--- src/rtl/fab_clk_pkg.sv ---
// fab_clk_pkg: default parameters, clog2 helper and per-channel flag type for fab_clk_div_gen
package fab_clk_pkg;
   localparam int FAB_NUM_CH   = 4;
   localparam int FAB_DIV_W    = 16;
   localparam int FAB_DEF_DIV  = 0;
   localparam int FAB_LOCK_CNT = 4;
   typedef struct packed {
      logic pend;
      logic tick;
      logic clk_out;
   } ch_flags_t;
   function automatic int clog2(input int n);
      int r = 0;
      for (int i = 0; i < 31; i++) if ((1 << i) < n) r = i + 1;
      return r;
   endfunction
endpackage

--- src/rtl/fab_clk_div_ch.sv ---
// fab_clk_div_ch: one divider channel (counter, active/pending divisor, square wave, lock tracking)
// Ports: PCLK/PRESERN clock and sync active-low reset; ch_en run enable; wr/wr_div accepted divisor write;
//        pend pending-divisor flag; tick period pulse; clk_out square wave; lock stable-run indicator.
module fab_clk_div_ch
   import fab_clk_pkg::*;
#(
   parameter int DIV_W    = FAB_DIV_W,
   parameter int DEF_DIV  = FAB_DEF_DIV,
   parameter int LOCK_CNT = FAB_LOCK_CNT
) (
   input  logic             PCLK,
   input  logic             PRESERN,
   input  logic             ch_en,
   input  logic             wr,
   input  logic [DIV_W-1:0] wr_div,
   output logic             pend,
   output logic             tick,
   output logic             clk_out,
   output logic             lock
);
   localparam int LW = (clog2(LOCK_CNT + 1) > 0) ? clog2(LOCK_CNT + 1) : 1;
   logic [DIV_W-1:0] cnt_q, cnt_d, act_q, act_d, pdiv_q, pdiv_d;
   logic [LW-1:0]    lc_q, lc_d, lc_base;
   ch_flags_t        f_q, f_d;
   logic             lock_q, lock_d, apply;
   // The new divisor takes effect in the cycle after a tick, so the comparison
   // that starts the next period already uses it (also makes D=0 work at once).
   always_comb begin
      apply       = f_q.pend & (f_q.tick | ~ch_en);
      act_d       = apply ? pdiv_q : act_q;
      f_d.tick    = ch_en & (cnt_q == act_d);
      cnt_d       = (ch_en & ~f_d.tick) ? cnt_q + 1'b1 : '0;
      f_d.clk_out = ch_en & (f_q.clk_out ^ f_d.tick);
      f_d.pend    = wr | (f_q.pend & ~apply);
      pdiv_d      = wr ? wr_div : pdiv_q;
      lc_base     = apply ? '0 : lc_q;
      lc_d        = ~ch_en ? '0 : (f_d.tick && lc_base != LW'(LOCK_CNT)) ? lc_base + 1'b1 : lc_base;
      lock_d      = ch_en & (lc_d == LW'(LOCK_CNT));
   end
   always_ff @(posedge PCLK) begin
      if (!PRESERN) begin
         cnt_q  <= '0;
         act_q  <= DIV_W'(DEF_DIV);
         pdiv_q <= '0;
         f_q    <= '0;
         lc_q   <= '0;
         lock_q <= 1'b0;
      end else begin
         cnt_q  <= cnt_d;
         act_q  <= act_d;
         pdiv_q <= pdiv_d;
         f_q    <= f_d;
         lc_q   <= lc_d;
         lock_q <= lock_d;
      end
   end
   assign pend    = f_q.pend;
   assign tick    = f_q.tick;
   assign clk_out = f_q.clk_out;
   assign lock    = lock_q;
endmodule

--- src/rtl/fab_clk_div_gen.sv ---
// fab_clk_div_gen: NUM_CH independent programmable clock-enable / square-wave dividers
// Ports: PCLK/PRESERN clock and sync active-low reset; cfg_wr/cfg_ch/cfg_div divisor write, cfg_ready accept;
//        ch_en per-channel enable; tick, clk_out, lock per channel; all_lock registered AND of lock.
module fab_clk_div_gen
   import fab_clk_pkg::*;
#(
   parameter  int NUM_CH   = FAB_NUM_CH,
   parameter  int DIV_W    = FAB_DIV_W,
   parameter  int DEF_DIV  = FAB_DEF_DIV,
   parameter  int LOCK_CNT = FAB_LOCK_CNT,
   localparam int CH_W     = (clog2(NUM_CH) > 0) ? clog2(NUM_CH) : 1
) (
   input  logic              PCLK,
   input  logic              PRESERN,
   input  logic              cfg_wr,
   input  logic [CH_W-1:0]   cfg_ch,
   input  logic [DIV_W-1:0]  cfg_div,
   output logic              cfg_ready,
   input  logic [NUM_CH-1:0] ch_en,
   output logic [NUM_CH-1:0] tick,
   output logic [NUM_CH-1:0] clk_out,
   output logic [NUM_CH-1:0] lock,
   output logic              all_lock
);
   localparam int CH_N = 1 << CH_W;
   logic [NUM_CH-1:0] pend;
   logic [CH_N-1:0]   pend_x;
   logic              all_lock_q;
   // Zero-padded so every encodable cfg_ch indexes a real bit.
   assign pend_x    = CH_N'(pend);
   assign cfg_ready = (32'(cfg_ch) < NUM_CH) & ~pend_x[cfg_ch];
   for (genvar g = 0; g < NUM_CH; g++) begin : g_ch
      fab_clk_div_ch #(.DIV_W(DIV_W), .DEF_DIV(DEF_DIV), .LOCK_CNT(LOCK_CNT)) u_ch (
         .PCLK   (PCLK),
         .PRESERN(PRESERN),
         .ch_en  (ch_en[g]),
         .wr     (cfg_wr & cfg_ready & (cfg_ch == CH_W'(g))),
         .wr_div (cfg_div),
         .pend   (pend[g]),
         .tick   (tick[g]),
         .clk_out(clk_out[g]),
         .lock   (lock[g])
      );
   end
   always_ff @(posedge PCLK) begin
      if (!PRESERN) all_lock_q <= 1'b0;
      else all_lock_q <= &lock;
   end
   assign all_lock = all_lock_q;
endmodule

--- config.mk ---
export PLATFORM = asap7
export DESIGN_NAME = fab_clk_div_gen
export DESIGN_NICKNAME = d
export VERILOG_FILES = /design/src/rtl/fab_clk_pkg.sv /design/src/rtl/fab_clk_div_ch.sv /design/src/rtl/fab_clk_div_gen.sv
export SDC_FILE = /design/constraint.sdc
export NUM_CORES = 1
export LEC_CHECK = 0
export ABC_AREA = 1
export ABC_CLOCK_PERIOD_IN_PS = 260
export CAP_MARGIN = 15
export CORE_AREA = 2 2 29.6 29.8
export CORNER = BC
export DETAILED_ROUTE_END_ITERATION = 8
export DIE_AREA = 0 0 31.6 31.8
export DONT_BUFFER_PORTS = 1
export PLACE_DENSITY = 0.56
export SLEW_MARGIN = 0
export SYNTH_ARGS = -nofsm -noshare
export SYNTH_HDL_FRONTEND = slang
export SYNTH_SLANG_ARGS = --single-unit
--- constraint.sdc ---
# times in ps, capacitances in fF
create_clock -name PCLK -period 260 [get_ports PCLK]
set_input_delay 39 -clock PCLK [delete_from_list [all_inputs] [get_ports PCLK]]
set_output_delay 39 -clock PCLK [all_outputs]
set_load 0.5 [all_outputs]
==> impl_metrics.csv, run 1 <==
group,metric,value,unit
outcome,outcome,"finished with violations",
outcome,violations,"setup timing",
logic_synthesis,yosys.area.top_type,"DFFHQNx1",
placed_design,dp_hpwl,3650,microns
drt,drtPass1Iterations,3,
finish,utilization,33.3,%
power_and_ir_drop,max-vdd-ir-drop,5.92,mV
finish,layout.cells.non_filler,2395,
timing,setup_slack,-2.51,ps
timing,rsz0062_at_grt,"true",
logic_synthesis,synth_top_area_share,29.6,%
timing,finalCriticalPeriod,263,ps
logic_synthesis,syn-num-nets,1971,
timing,maxSlewViolCount,0,
logic_synthesis,netlist_area,218,sq um
logic_synthesis,syn_area_per_cell,0.112,sq um
finish,drive_gt1_share,29.0,%
logic_synthesis,ys_types,30,
logic_synthesis,async_flop_share,0,%
floorplan,fp.dieW,31.6,microns
global_routing,grt_max_degree,111,
logic_synthesis,yosysMostFrequentCell,"INVx1",
finish,diodes,0,
worst_setup_path,critPathLaunchType,"register",
clock_network,numCtsBuffers,15,
timing,fin_crit_sh,101,%
timing,holdWs,3.32,ps
global_routing,use_m4,0.905,%
floorplan,io_pins,39,
global_routing,grt_first_pass_wirelength,7430,microns
logic_synthesis,yosys_warnings,1,
finish,fin_nets,2155,
global_routing,track_usage,5.69,%
power_and_ir_drop,power_density,12400,mW/mm^2
placed_design,gp_congestion,0.557,
drt,vias,15700,
finish,areaGrowthSynthToFinish,15.9,%
power_and_ir_drop,leakage,182,nW
worst_setup_path,critical_path_arrival,317,ps
finish,fill_cells,3426,
worst_setup_path,crit_required,315,ps
floorplan,initial_utilization,28.7,%
floorplan,row_count,102,
global_routing,grt_pass1_vias,14600,
placed_design,portBuffers,0,
timing,tightestPinTransition,155,ps
min_path,min_from,"PRESERN",
worst_setup_path,end_kind,"register",
drt,detail-route-antenna-nets,0,
global_routing,grt.m2_usage,13.6,%
min_path,hp-class,"input pin to register",
floorplan,design.die.area,0.00100,sq mm
finish,multi_input_area,134,sq um
worst_setup_path,timing.rr.start,"g_ch[3].u_ch.pend$_SDFF_PN0_",
logic_synthesis,synth-seq-cells,221,
placed_design,post-place-cells,2280,
drt,drt_wl_total,4930,microns
global_routing,grt_overflow,0,
floorplan,core,758,sq um
global_routing,grtUsagem3,12.0,%
worst_setup_path,crit_start,"g_ch[3].u_ch.pend$_SDFF_PN0_",
floorplan,fp.dieH,31.8,microns
worst_setup_path,critPathKind,"register to register",
timing,max_freq,3810,MHz
clock_network,clk_path_buf_depth,3,
timing,hold_viol,0,
timing,setup_viol,5,
finish,regArea,64.5,sq um
clock_network,cts_tree,"done",
worst_setup_path,worstPathMaxFanout,6,
logic_synthesis,netlist_instances,1946,
logic_synthesis,synth_commonest_cells,"330 x INVx1, 312 x NAND2x1, 300 x NOR2x1",
timing,fin_worst_skew,6.83,ps
logic_synthesis,synthTopCellsByArea,"DFFHQNx1 30%, NAND2x1 13%, NOR2x1 12%",
clock_network,clock_latency,67,ps
drt,drc,0,
clock_network,cts_max_level,1,
drt,viasPerCell,6.54,
logic_synthesis,yosysSeqAreaShare,29.6,%
global_routing,top_usage_layer,"M2",
timing,setup_tns,-4.72,ps
clock_network,cts_root_buffer,"BUFx8",
clock_network,cts.sinks,221,
logic_synthesis,synthFlopType,"DFFHQNx1",
drt,wl_per_cell,2.06,microns
drt,drt_iter0_drc,160,
clock_network,clk_pin_slew,13,ps
timing,max-slew-margin-rel,51.4,%
flow_run,cap_viol_max_count,0,
path summary, 6_finish.rpt:
check / slack (ps) / end / depth (start not counted)
setup / recovery: -3 / g_ch[3].u_ch.lock$_SDFF_PN0_ / 15
hold / removal: 3 / g_ch[1].u_ch.act_q[0]$_SDFF_PN0_ / 2
setup reg to reg: -3 / g_ch[3].u_ch.lock$_SDFF_PN0_ / 15
hold reg to reg: 39 / g_ch[3].u_ch.pdiv_q[5]$_SDFFE_PN0P_ / 1
stage by stage:
| stage | total power [mW] | worst slack, ps | area (sq um) |
|---|---|---|---|
| after floorplan | 1.93 | -0.450 | 219 |
| after global placement | 2.03 | 1.37 | 234 |
| after detailed placement | 2.03 | -1.90 | 234 |
| after CTS | 3.11 | 0.0410 | 245 |
| after global routing | 3.20 | -11.7 | 253 |
| final | 3.12 | -2.51 | 253 |
routing by layer:
layer  share of wire (%)  wire [microns]  up-vias
M7                     0               0        -
M1                     -               -     6414
M4                   5.3             259       61
M2                    43            2110     8691
M5                   2.0              97        0
M3                    50            2460      503
M6                     0               0        0
registers in the layout, summed over array words and instances, names as in the netlist:
signal / flops
g_ch.u_ch.cnt_q: 64
all_lock: 1
g_ch.u_ch.tick: 4
g_ch.u_ch.lc_q: 12
g_ch.u_ch.pdiv_q: 64
g_ch.u_ch.pend: 4
g_ch.u_ch.lock: 4
g_ch.u_ch.clk_out: 4
g_ch.u_ch.act_q: 64
final cells by class:
type	count	share of cell area [%]
Clock buffer	21	2.02
Clock inverter	5	0.219
Inverter	334	5.91
Multi-Input combinational cell	1297	53.2
Sequential cell	221	25.5
Tap cell	256	2.95
Timing Repair Buffer	261	10.2
critical path: stages, from the launching register on:
cell	delay, ps
DFFHQNx1	41
AOI21x1	22
BUFx10	22
BUFx4f	17
NAND2x1	12
INVx1	9
OAI21x1	8
NAND2x1	11
NOR2x1	12
NAND2x1	12
NOR2x1	14
NAND2x2	18
NOR3x1	12
NOR2x1	14
OAI21x1	11
NOR2x1	10
repair_timing:
item | in CTS | in global routing
setup buffers | 3 | 21
hold buffers | 55 | 0
resized for setup | 6 | 109
setup endpoints to repair | 3 | 55
cloned | 5 | 6
endpoints found under the hold margin | 64 | 0
pin swaps | 0 | 40
logic make-up after synthesis:
group | synth area share (%)
buf+inv | 10.5
compound gates | 22.6
simple gates | 35.3
xor+xnor | 2.06
flops | 29.6
power by group:
| part | internal (mW) | switching [mW] |
|---|---|---|
| sequential | 1.35 | 0.0335 |
| combinational | 0.294 | 0.374 |
| clock | 0.553 | 0.514 |
layout by cell type, fill, tap and decap left out, drive strengths merged, types with 6 or more instances in the layout:
cell type	n
OAI21	181
NAND3	26
AO21	32
OA211	35
OA21	93
AND3	70
BUF	282
NAND2	312
AOI22	6
AOI211	11
OR4	6
NOR3	14
XOR2	25
AOI21	76
AND2	85
DFFHQN	221
NOR2	312
INV	339
(Power assumes the default switching activity.)
==> run 2, diff against run 1 <==
- SYNTH_HIERARCHICAL: default -> 1
- SYNTH_MINIMUM_KEEP_SIZE: default -> 0
==> run 2 against run 1 <==
  * The run still ends with setup timing unresolved
  * Area after synthesis rose by 0.39%
  * Clock power up 14%
  * Core utilization increased by 0.34 points
  * Cell count is 0.79% lower
  * Wire length shrank 0.18%
  * Sequential cell count did not move
  * Worst hold slack got worse by 1.5 ps
  * Critical path type unchanged
==> impl_metrics.csv, run 2 <==
group,metric,value,unit
finish,fill_cells,3495,
finish,most-common-layout-cells,"305 x NAND2x1, 300 x INVx1, 233 x NOR2x1, 221 x DFFHQNx1, 173 x BUFx3",
logic_synthesis,yosysMostFrequentCell,"NAND2x1",
logic_synthesis,synthTopCellsByArea,"DFFHQNx1 29%, NAND2x1 14%, NOR2x1 9.9%",
global_routing,grt_max_degree,138,
global_routing,top_usage_layer,"M2",
outcome,outcome,"finished with violations",
min_path,hold_path_depth,1,
placed_design,gp_congestion,0.569,
floorplan,core,758,sq um
logic_synthesis,synthFlopType,"DFFHQNx1",
min_path,min_from,"PRESERN",
clock_network,cts_max_level,1,
finish,layout.cells.non_filler,2376,
drt,wl_per_cell,2.07,microns
placed_design,portBuffers,0,
global_routing,grt_first_pass_wirelength,7530,microns
floorplan,fp.dieW,31.6,microns
drt,drt_wl_total,4920,microns
worst_setup_path,cpPeakStageDelay,42,ps
timing,max_freq,3720,MHz
global_routing,grt_pass1_vias,14700,
logic_synthesis,synth-seq-cells,221,
finish,final_common_cell,"NAND2x1",
finish,fin_area,255,sq um
global_routing,track_usage,5.76,%
power_and_ir_drop,power_density,13200,mW/mm^2
clock_network,cts_root_buffer,"BUFx8",
worst_setup_path,crit_required,315,ps
placed_design,dp_hpwl,3620,microns
logic_synthesis,syn_area_per_cell,0.114,sq um
worst_setup_path,cp_slowest_cell,"DFFHQNx1",
timing,max-slew-margin-rel,37.8,%
floorplan,row_count,102,
logic_synthesis,syn-num-nets,1945,
global_routing,use_m4,1.09,%
worst_setup_path,reg2reg_depth,16,
timing,setup_tns,-67.1,ps
logic_synthesis,yosys.area.top_type,"DFFHQNx1",
timing,fin_worst_skew,6.72,ps
worst_setup_path,timing.rr.start,"g_ch[1].u_ch/pend$_SDFF_PN0_",
floorplan,design.die.area,0.00100,sq mm
global_routing,grtUsagem3,12.7,%
placed_design,post-place-cells,2278,
drt,drtPass1Iterations,4,
finish,areaGrowthSynthToFinish,16.6,%
clock_network,cts.sinks,221,
timing,setup_slack,-8.64,ps
finish,drive_gt1_share,29.8,%
clock_network,cts_tree,"done",
worst_setup_path,ff2ff_setup_slack,-9,ps
drt,vias,15500,
timing,setup_viol,16,
min_path,hp-class,"input pin to register",
floorplan,io_pins,39,
timing,maxSlewViolCount,0,
logic_synthesis,ys_types,28,
drt,drt_iter0_drc,149,
logic_synthesis,synth_commonest_cells,"362 x NAND2x1, 307 x INVx1, 247 x NOR2x1",
timing,tightestPinTransition,199,ps
drt,drc,0,
clock_network,clk_pin_slew,17,ps
worst_setup_path,r2r_end,"g_ch[1].u_ch/lock$_SDFF_PN0_",
power_and_ir_drop,max-vdd-ir-drop,5.49,mV
logic_synthesis,netlist_instances,1920,
finish,fin_nets,2137,
logic_synthesis,yosysSeqAreaShare,29.4,%
worst_setup_path,cp_top_family,"simple AND/OR/NAND/NOR gates",
global_routing,grt_overflow,0,
placed_design,place_area,238,sq um
worst_setup_path,critPathLaunchType,"register",
worst_setup_path,critPathKind,"register to register",
worst_setup_path,end_kind,"register",
global_routing,grt.m2_usage,13.1,%
worst_setup_path,cp_num_buf_inv,4,
min_path,whs_endpoint,"all_lock$_SDFF_PN0_",
timing,rsz0062_at_grt,"true",
clock_network,clock_latency,65,ps
timing,finalCriticalPeriod,269,ps
finish,diodes,0,
drt,detail-route-antenna-nets,0,
floorplan,initial_utilization,28.9,%
outcome,violations,"setup timing",
logic_synthesis,synth_top_area_share,29.4,%
timing,hold_viol,0,
clock_network,numCtsBuffers,15,
logic_synthesis,yosys_warnings,36,
power_and_ir_drop,leakage,186,nW
drt,viasPerCell,6.51,
clock_network,clk_path_buf_depth,3,
logic_synthesis,netlist_area,219,sq um
logic_synthesis,async_flop_share,0,%
floorplan,fp.dieH,31.8,microns
worst_setup_path,worstPathMaxFanout,7,
worst_setup_path,critical_path_arrival,324,ps
worst_setup_path,crit_path_cell_trace,"AOI21x1 -> BUFx6f -> BUFx4f -> NOR2x2 -> BUFx3 -> INVx1 -> AOI21x1 -> NOR2x1 -> NOR2x1 -> NAND2x1 -> NOR2x1 -> NAND2x1 -> OAI21x1 -> NAND2x1 -> NAND2x1 -> NOR2x1",
flow_run,cap_viol_max_count,0,
timing,fin_crit_sh,103,%
finish,top_regs,"g_ch.u_ch/act_q x64, g_ch.u_ch/cnt_q x64, g_ch.u_ch/pdiv_q x64",
run 2: layout make-up:
class | instances | area (sq um) | area share [%]
Clock buffer | 23 | 6.53 | 2.56
Clock inverter | 2 | 0.190 | 0.0743
Inverter | 315 | 14.1 | 5.53
Multi-Input combinational cell | 1291 | 136 | 53.4
Sequential cell | 221 | 64.4 | 25.2
Tap cell | 256 | 7.46 | 2.92
Timing Repair Buffer | 268 | 26.2 | 10.3
run 2: worst max path at each step:
stage	from	endpoint	depth (start not counted)
floorplan	g_ch[0].u_ch/pend$_SDFF_PN0_	g_ch[0].u_ch/cnt_q[6]$_SDFF_PN0_	14
global placement	g_ch[1].u_ch/pend$_SDFF_PN0_	g_ch[1].u_ch/lock$_SDFF_PN0_	15
detailed placement	g_ch[1].u_ch/pend$_SDFF_PN0_	g_ch[1].u_ch/lock$_SDFF_PN0_	16
CTS	g_ch[1].u_ch/pend$_SDFF_PN0_	g_ch[1].u_ch/cnt_q[14]$_SDFF_PN0_	14
global route	g_ch[1].u_ch/pend$_SDFF_PN0_	g_ch[1].u_ch/cnt_q[14]$_SDFF_PN0_	14
finish	g_ch[1].u_ch/pend$_SDFF_PN0_	g_ch[1].u_ch/lock$_SDFF_PN0_	16
run 2: kinds of logic (layout without fill, tap and decap cells):
| logic type | Yosys count | in the layout | share of synthesized area (%) |
|---|---|---|---|
| XOR/XNOR | 12 | 12 | 0.879 |
| AO/OA/AOI/OAI | 458 | 458 | 23.3 |
| flip-flops | 221 | 221 | 29.4 |
| AND/OR/NAND/NOR | 821 | 821 | 36.1 |
| buffers and inverters | 408 | 608 | 10.3 |
run 2: metrics by stage:
step                      hold slack (ps)  total power, mW  worst slack [ps]  util, %
after floorplan                      40.9             2.01             -4.01        -
after global placement               42.2             2.12             -5.74     31.4
after detailed placement             41.9             2.12             -10.6     31.4
after CTS                          0.0998             3.36             -2.07     32.9
after global routing               -0.122             3.46             -19.0     33.7
final                                1.86             3.37             -8.64     33.7
run 2: where the power goes:
part           total, mW  switching, mW  internal [mW]  leakage (nW)
Combinational      0.742          0.410          0.332           143
Sequential          1.41         0.0400           1.37          36.3
Clock               1.22          0.503          0.718          6.66
run 2: timing repair:
action,CTS,global route
endpoints found under the hold margin,71,7
cloned,5,5
pin swaps,4,41
setup buffers,10,8
hold buffers,40,5
setup endpoints to repair,23,75
gates resized for setup,16,84
run 2: metal layers:
metal	vias to the layer above	wire length, microns
M2	8595	2020
M4	67	272
M6	0	0
M1	6377	-
M7	-	0
M5	0	80
M3	430	2550
run 2: worst register-to-register path, stage delays in order, from the launching register on:
cell and delay, ps:
DFFHQNx1 42, AOI21x1 31, BUFx6f 24, BUFx4f 18, NOR2x2 9, BUFx3 15
INVx1 10, AOI21x1 9, NOR2x1 10, NOR2x1 11, NAND2x1 10, NOR2x1 9
NAND2x1 16, OAI21x1 12, NAND2x1 16, NAND2x1 9, NOR2x1 8
==> run 3, diff against run 2 <==
- BUFFER_PORTS_ARGS: default -> -buffer_cell BUFx2_ASAP7_75t_R
- DONT_BUFFER_PORTS: 1 -> default
- HOLD_SLACK_MARGIN: default -> 12.0
- PLACE_DENSITY: 0.56 -> 0.57
==> run 3 against run 2 <==
  * The run still ends with setup timing unresolved
  * Final area rose by 3.6%
  * Non-clock buffer count rose by 95
  * Core utilization rose by 1.2 points
  * Worst hold slack improved by 13 ps
  * Wire length rose by 3.7%
  * Combinational power rose by 11%
  * Sequential power barely moved
  * Register-to-register slack got worse by 6 ps
  * Largest power group unchanged
  * Highest routed layer unchanged
==> impl_metrics.csv, run 3 (synthesis results as in run 2) <==
group,metric,value,unit
timing,maxSlewViolCount,0,
worst_setup_path,critical_path_arrival,328,ps
worst_setup_path,timing.rr.start,"g_ch[3].u_ch/pend$_SDFF_PN0_",
worst_setup_path,cpPeakStageDelay,46,ps
floorplan,row_count,102,
clock_network,numCtsBuffers,14,
min_path,hp-class,"input pin to register",
power_and_ir_drop,max-vdd-ir-drop,7.77,mV
floorplan,fp.dieW,31.6,microns
drt,drt_wl_total,5100,microns
finish,drive_gt1_share,32.7,%
timing,finalCriticalPeriod,275,ps
worst_setup_path,cp_slowest_cell,"DFFHQNx1",
flow_run,cap_viol_max_count,0,
worst_setup_path,critPathLaunchType,"register",
global_routing,grt_pass1_vias,15200,
global_routing,grt_max_degree,50,
clock_network,clk_path_buf_depth,3,
worst_setup_path,worstPathMaxFanout,6,
worst_setup_path,critPathKind,"register to register",
floorplan,initial_utilization,28.9,%
power_and_ir_drop,switching_power,977,uW
timing,rsz0062_at_grt,"true",
placed_design,gp_congestion,0.561,
worst_setup_path,end_kind,"register",
finish,fin_nets,2231,
power_and_ir_drop,seqPwrFrac,42.1,%
finish,diodes,0,
global_routing,track_usage,6.02,%
placed_design,dp_hpwl,3770,microns
outcome,outcome,"finished with violations",
finish,fill_cells,3541,
finish,final_common_cell,"NAND2x1",
clock_network,cts_tree,"done",
drt,drc,0,
min_path,hold_path_depth,3,
clock_network,cts_max_level,1,
worst_setup_path,cp_top_family,"simple AND/OR/NAND/NOR gates",
timing,hold_viol,0,
floorplan,core,758,sq um
power_and_ir_drop,power_density,12600,mW/mm^2
placed_design,place_area,246,sq um
power_and_ir_drop,p_sw_share,29.3,%
outcome,violations,"setup timing",
clock_network,clk_pin_slew,14,ps
worst_setup_path,r2r_end,"g_ch[3].u_ch/cnt_q[14]$_SDFF_PN0_",
worst_setup_path,crit_path_cell_trace,"AOI21x1 -> BUFx6f -> INVx5 -> BUFx6f -> BUFx3 -> NAND2x2 -> AOI21x1 -> NOR2x1 -> NAND2x1 -> NOR2x1 -> NAND2x1 -> NOR2x2 -> NOR2x2 -> BUFx6f -> OAI21x1 -> AOI21x1",
power_and_ir_drop,p_clk_share,33.2,%
drt,drt_iter0_drc,134,
clock_network,cts_root_buffer,"BUFx8",
timing,setup_viol,29,
finish,regArea,64.4,sq um
min_path,whs_endpoint,"g_ch[0].u_ch/pdiv_q[10]$_SDFFE_PN0P_",
global_routing,grt_first_pass_wirelength,7840,microns
timing,tightestPinTransition,107,ps
worst_setup_path,crit_required,313,ps
power_and_ir_drop,internal-power,2.36,mW
worst_setup_path,ff2ff_setup_slack,-15,ps
finish,fin_area,265,sq um
drt,viasPerCell,6.55,
timing,fin_crit_sh,106,%
floorplan,fp.dieH,31.8,microns
power_and_ir_drop,combPwrFrac,24.7,%
floorplan,design.die.area,0.00100,sq mm
timing,max_freq,3640,MHz
timing,setup_slack,-14.9,ps
timing,holdWs,14.6,ps
placed_design,portBuffers,38,
worst_setup_path,cp_num_buf_inv,5,
drt,detail-route-antenna-nets,0,
timing,fin_worst_skew,5.89,ps
drt,vias,16200,
clock_network,cts.sinks,221,
timing,max-slew-margin-rel,66.7,%
finish,multi_input_area,137,sq um
finish,most-common-layout-cells,"309 x NAND2x1, 297 x INVx1, 240 x NOR2x1, 230 x BUFx3, 221 x DFFHQNx1",
min_path,min_from,"cfg_div[10]",
global_routing,grt_overflow,0,
finish,areaGrowthSynthToFinish,20.9,%
floorplan,io_pins,39,
finish,top_regs,"g_ch.u_ch/act_q x64, g_ch.u_ch/cnt_q x64, g_ch.u_ch/pdiv_q x64",
power_and_ir_drop,leakage,198,nW
drt,drtPass1Iterations,4,
timing,setup_tns,-232,ps
drt,wl_per_cell,2.06,microns
clock_network,clock_latency,64,ps
worst_setup_path,reg2reg_depth,16,
## run 3: power groups by stage
stage	clock, mW	combinational, mW	sequential (mW)
finish	1.11	0.823	1.41
detailed placement	0	0.740	1.45
floorplan	0	0.567	1.44
global placement	0	0.734	1.45
CTS	1.12	0.778	1.41
global route	1.15	0.863	1.41
## run 3: how the worst max path moves through the flow
| stage | from | cells past startpoint | to |
|---|---|---|---|
| 6_report | g_ch[3].u_ch/pend$_SDFF_PN0_ | 16 | g_ch[3].u_ch/cnt_q[14]$_SDFF_PN0_ |
| 5_1_grt | g_ch[3].u_ch/pend$_SDFF_PN0_ | 16 | g_ch[3].u_ch/cnt_q[14]$_SDFF_PN0_ |
| 4_1_cts | g_ch[3].u_ch/pend$_SDFF_PN0_ | 16 | g_ch[3].u_ch/cnt_q[14]$_SDFF_PN0_ |
| 3_5_place_dp | ch_en[3] | 13 | g_ch[3].u_ch/cnt_q[3]$_SDFF_PN0_ |
| 3_3_place_gp | ch_en[3] | 13 | g_ch[3].u_ch/cnt_q[4]$_SDFF_PN0_ |
| 2_1_floorplan | g_ch[0].u_ch/pend$_SDFF_PN0_ | 14 | g_ch[0].u_ch/cnt_q[6]$_SDFF_PN0_ |
## run 3: worst register-to-register path, stage by stage, from the launching register on
cell and delay [ps]:
DFFHQNx1 46, AOI21x1 20, BUFx6f 20, INVx5 9, BUFx6f 14, BUFx3 17, NAND2x2 7, AOI21x1 11
NOR2x1 9, NAND2x1 12, NOR2x1 9, NAND2x1 17, NOR2x2 15, NOR2x2 18, BUFx6f 23, OAI21x1 9
AOI21x1 10
## run 3: timing repair
action                     4_1_cts  5_1_grt
hold buffers                    35        1
pin swaps                       27       38
setup endpoints to repair       75       83
setup buffers                   13       22
hold endpoints to repair        64        1
gates cloned                    11        0
resized for setup               46       66
## run 3: layout make-up
cell class              count  area share (%)
clock buffers              24            2.23
well taps                 256            2.82
flip-flops and latches    221            24.4
multi-input cells        1291            51.6
inverters                 315            5.41
repair buffers            363            13.6
## run 3: per-stage QoR
| step | power [mW] | util (%) | std cells | worst slack (ps) |
|---|---|---|---|---|
| final | 3.34 | 34.9 | 2470 | -14.9 |
| after floorplan | 2.01 | - | 1920 | -4.01 |
| after global routing | 3.42 | 34.9 | 2470 | -23.2 |
| after CTS | 3.31 | 34.2 | 2450 | -11.8 |
| after global placement | 2.18 | 32.5 | 2367 | -24.5 |
| after detailed placement | 2.19 | 32.5 | 2367 | -25.2 |
## run 3: routing by layer
metal  GRT usage (%)  wire length (microns)  vias up
M7                 0                      0        -
M6                 0                      0        0
M5             0.757                     83        0
M4              1.16                    378       45
M3              12.3                   2470      590
M2              14.8                   2160     8995
M1                 -                      -     6559
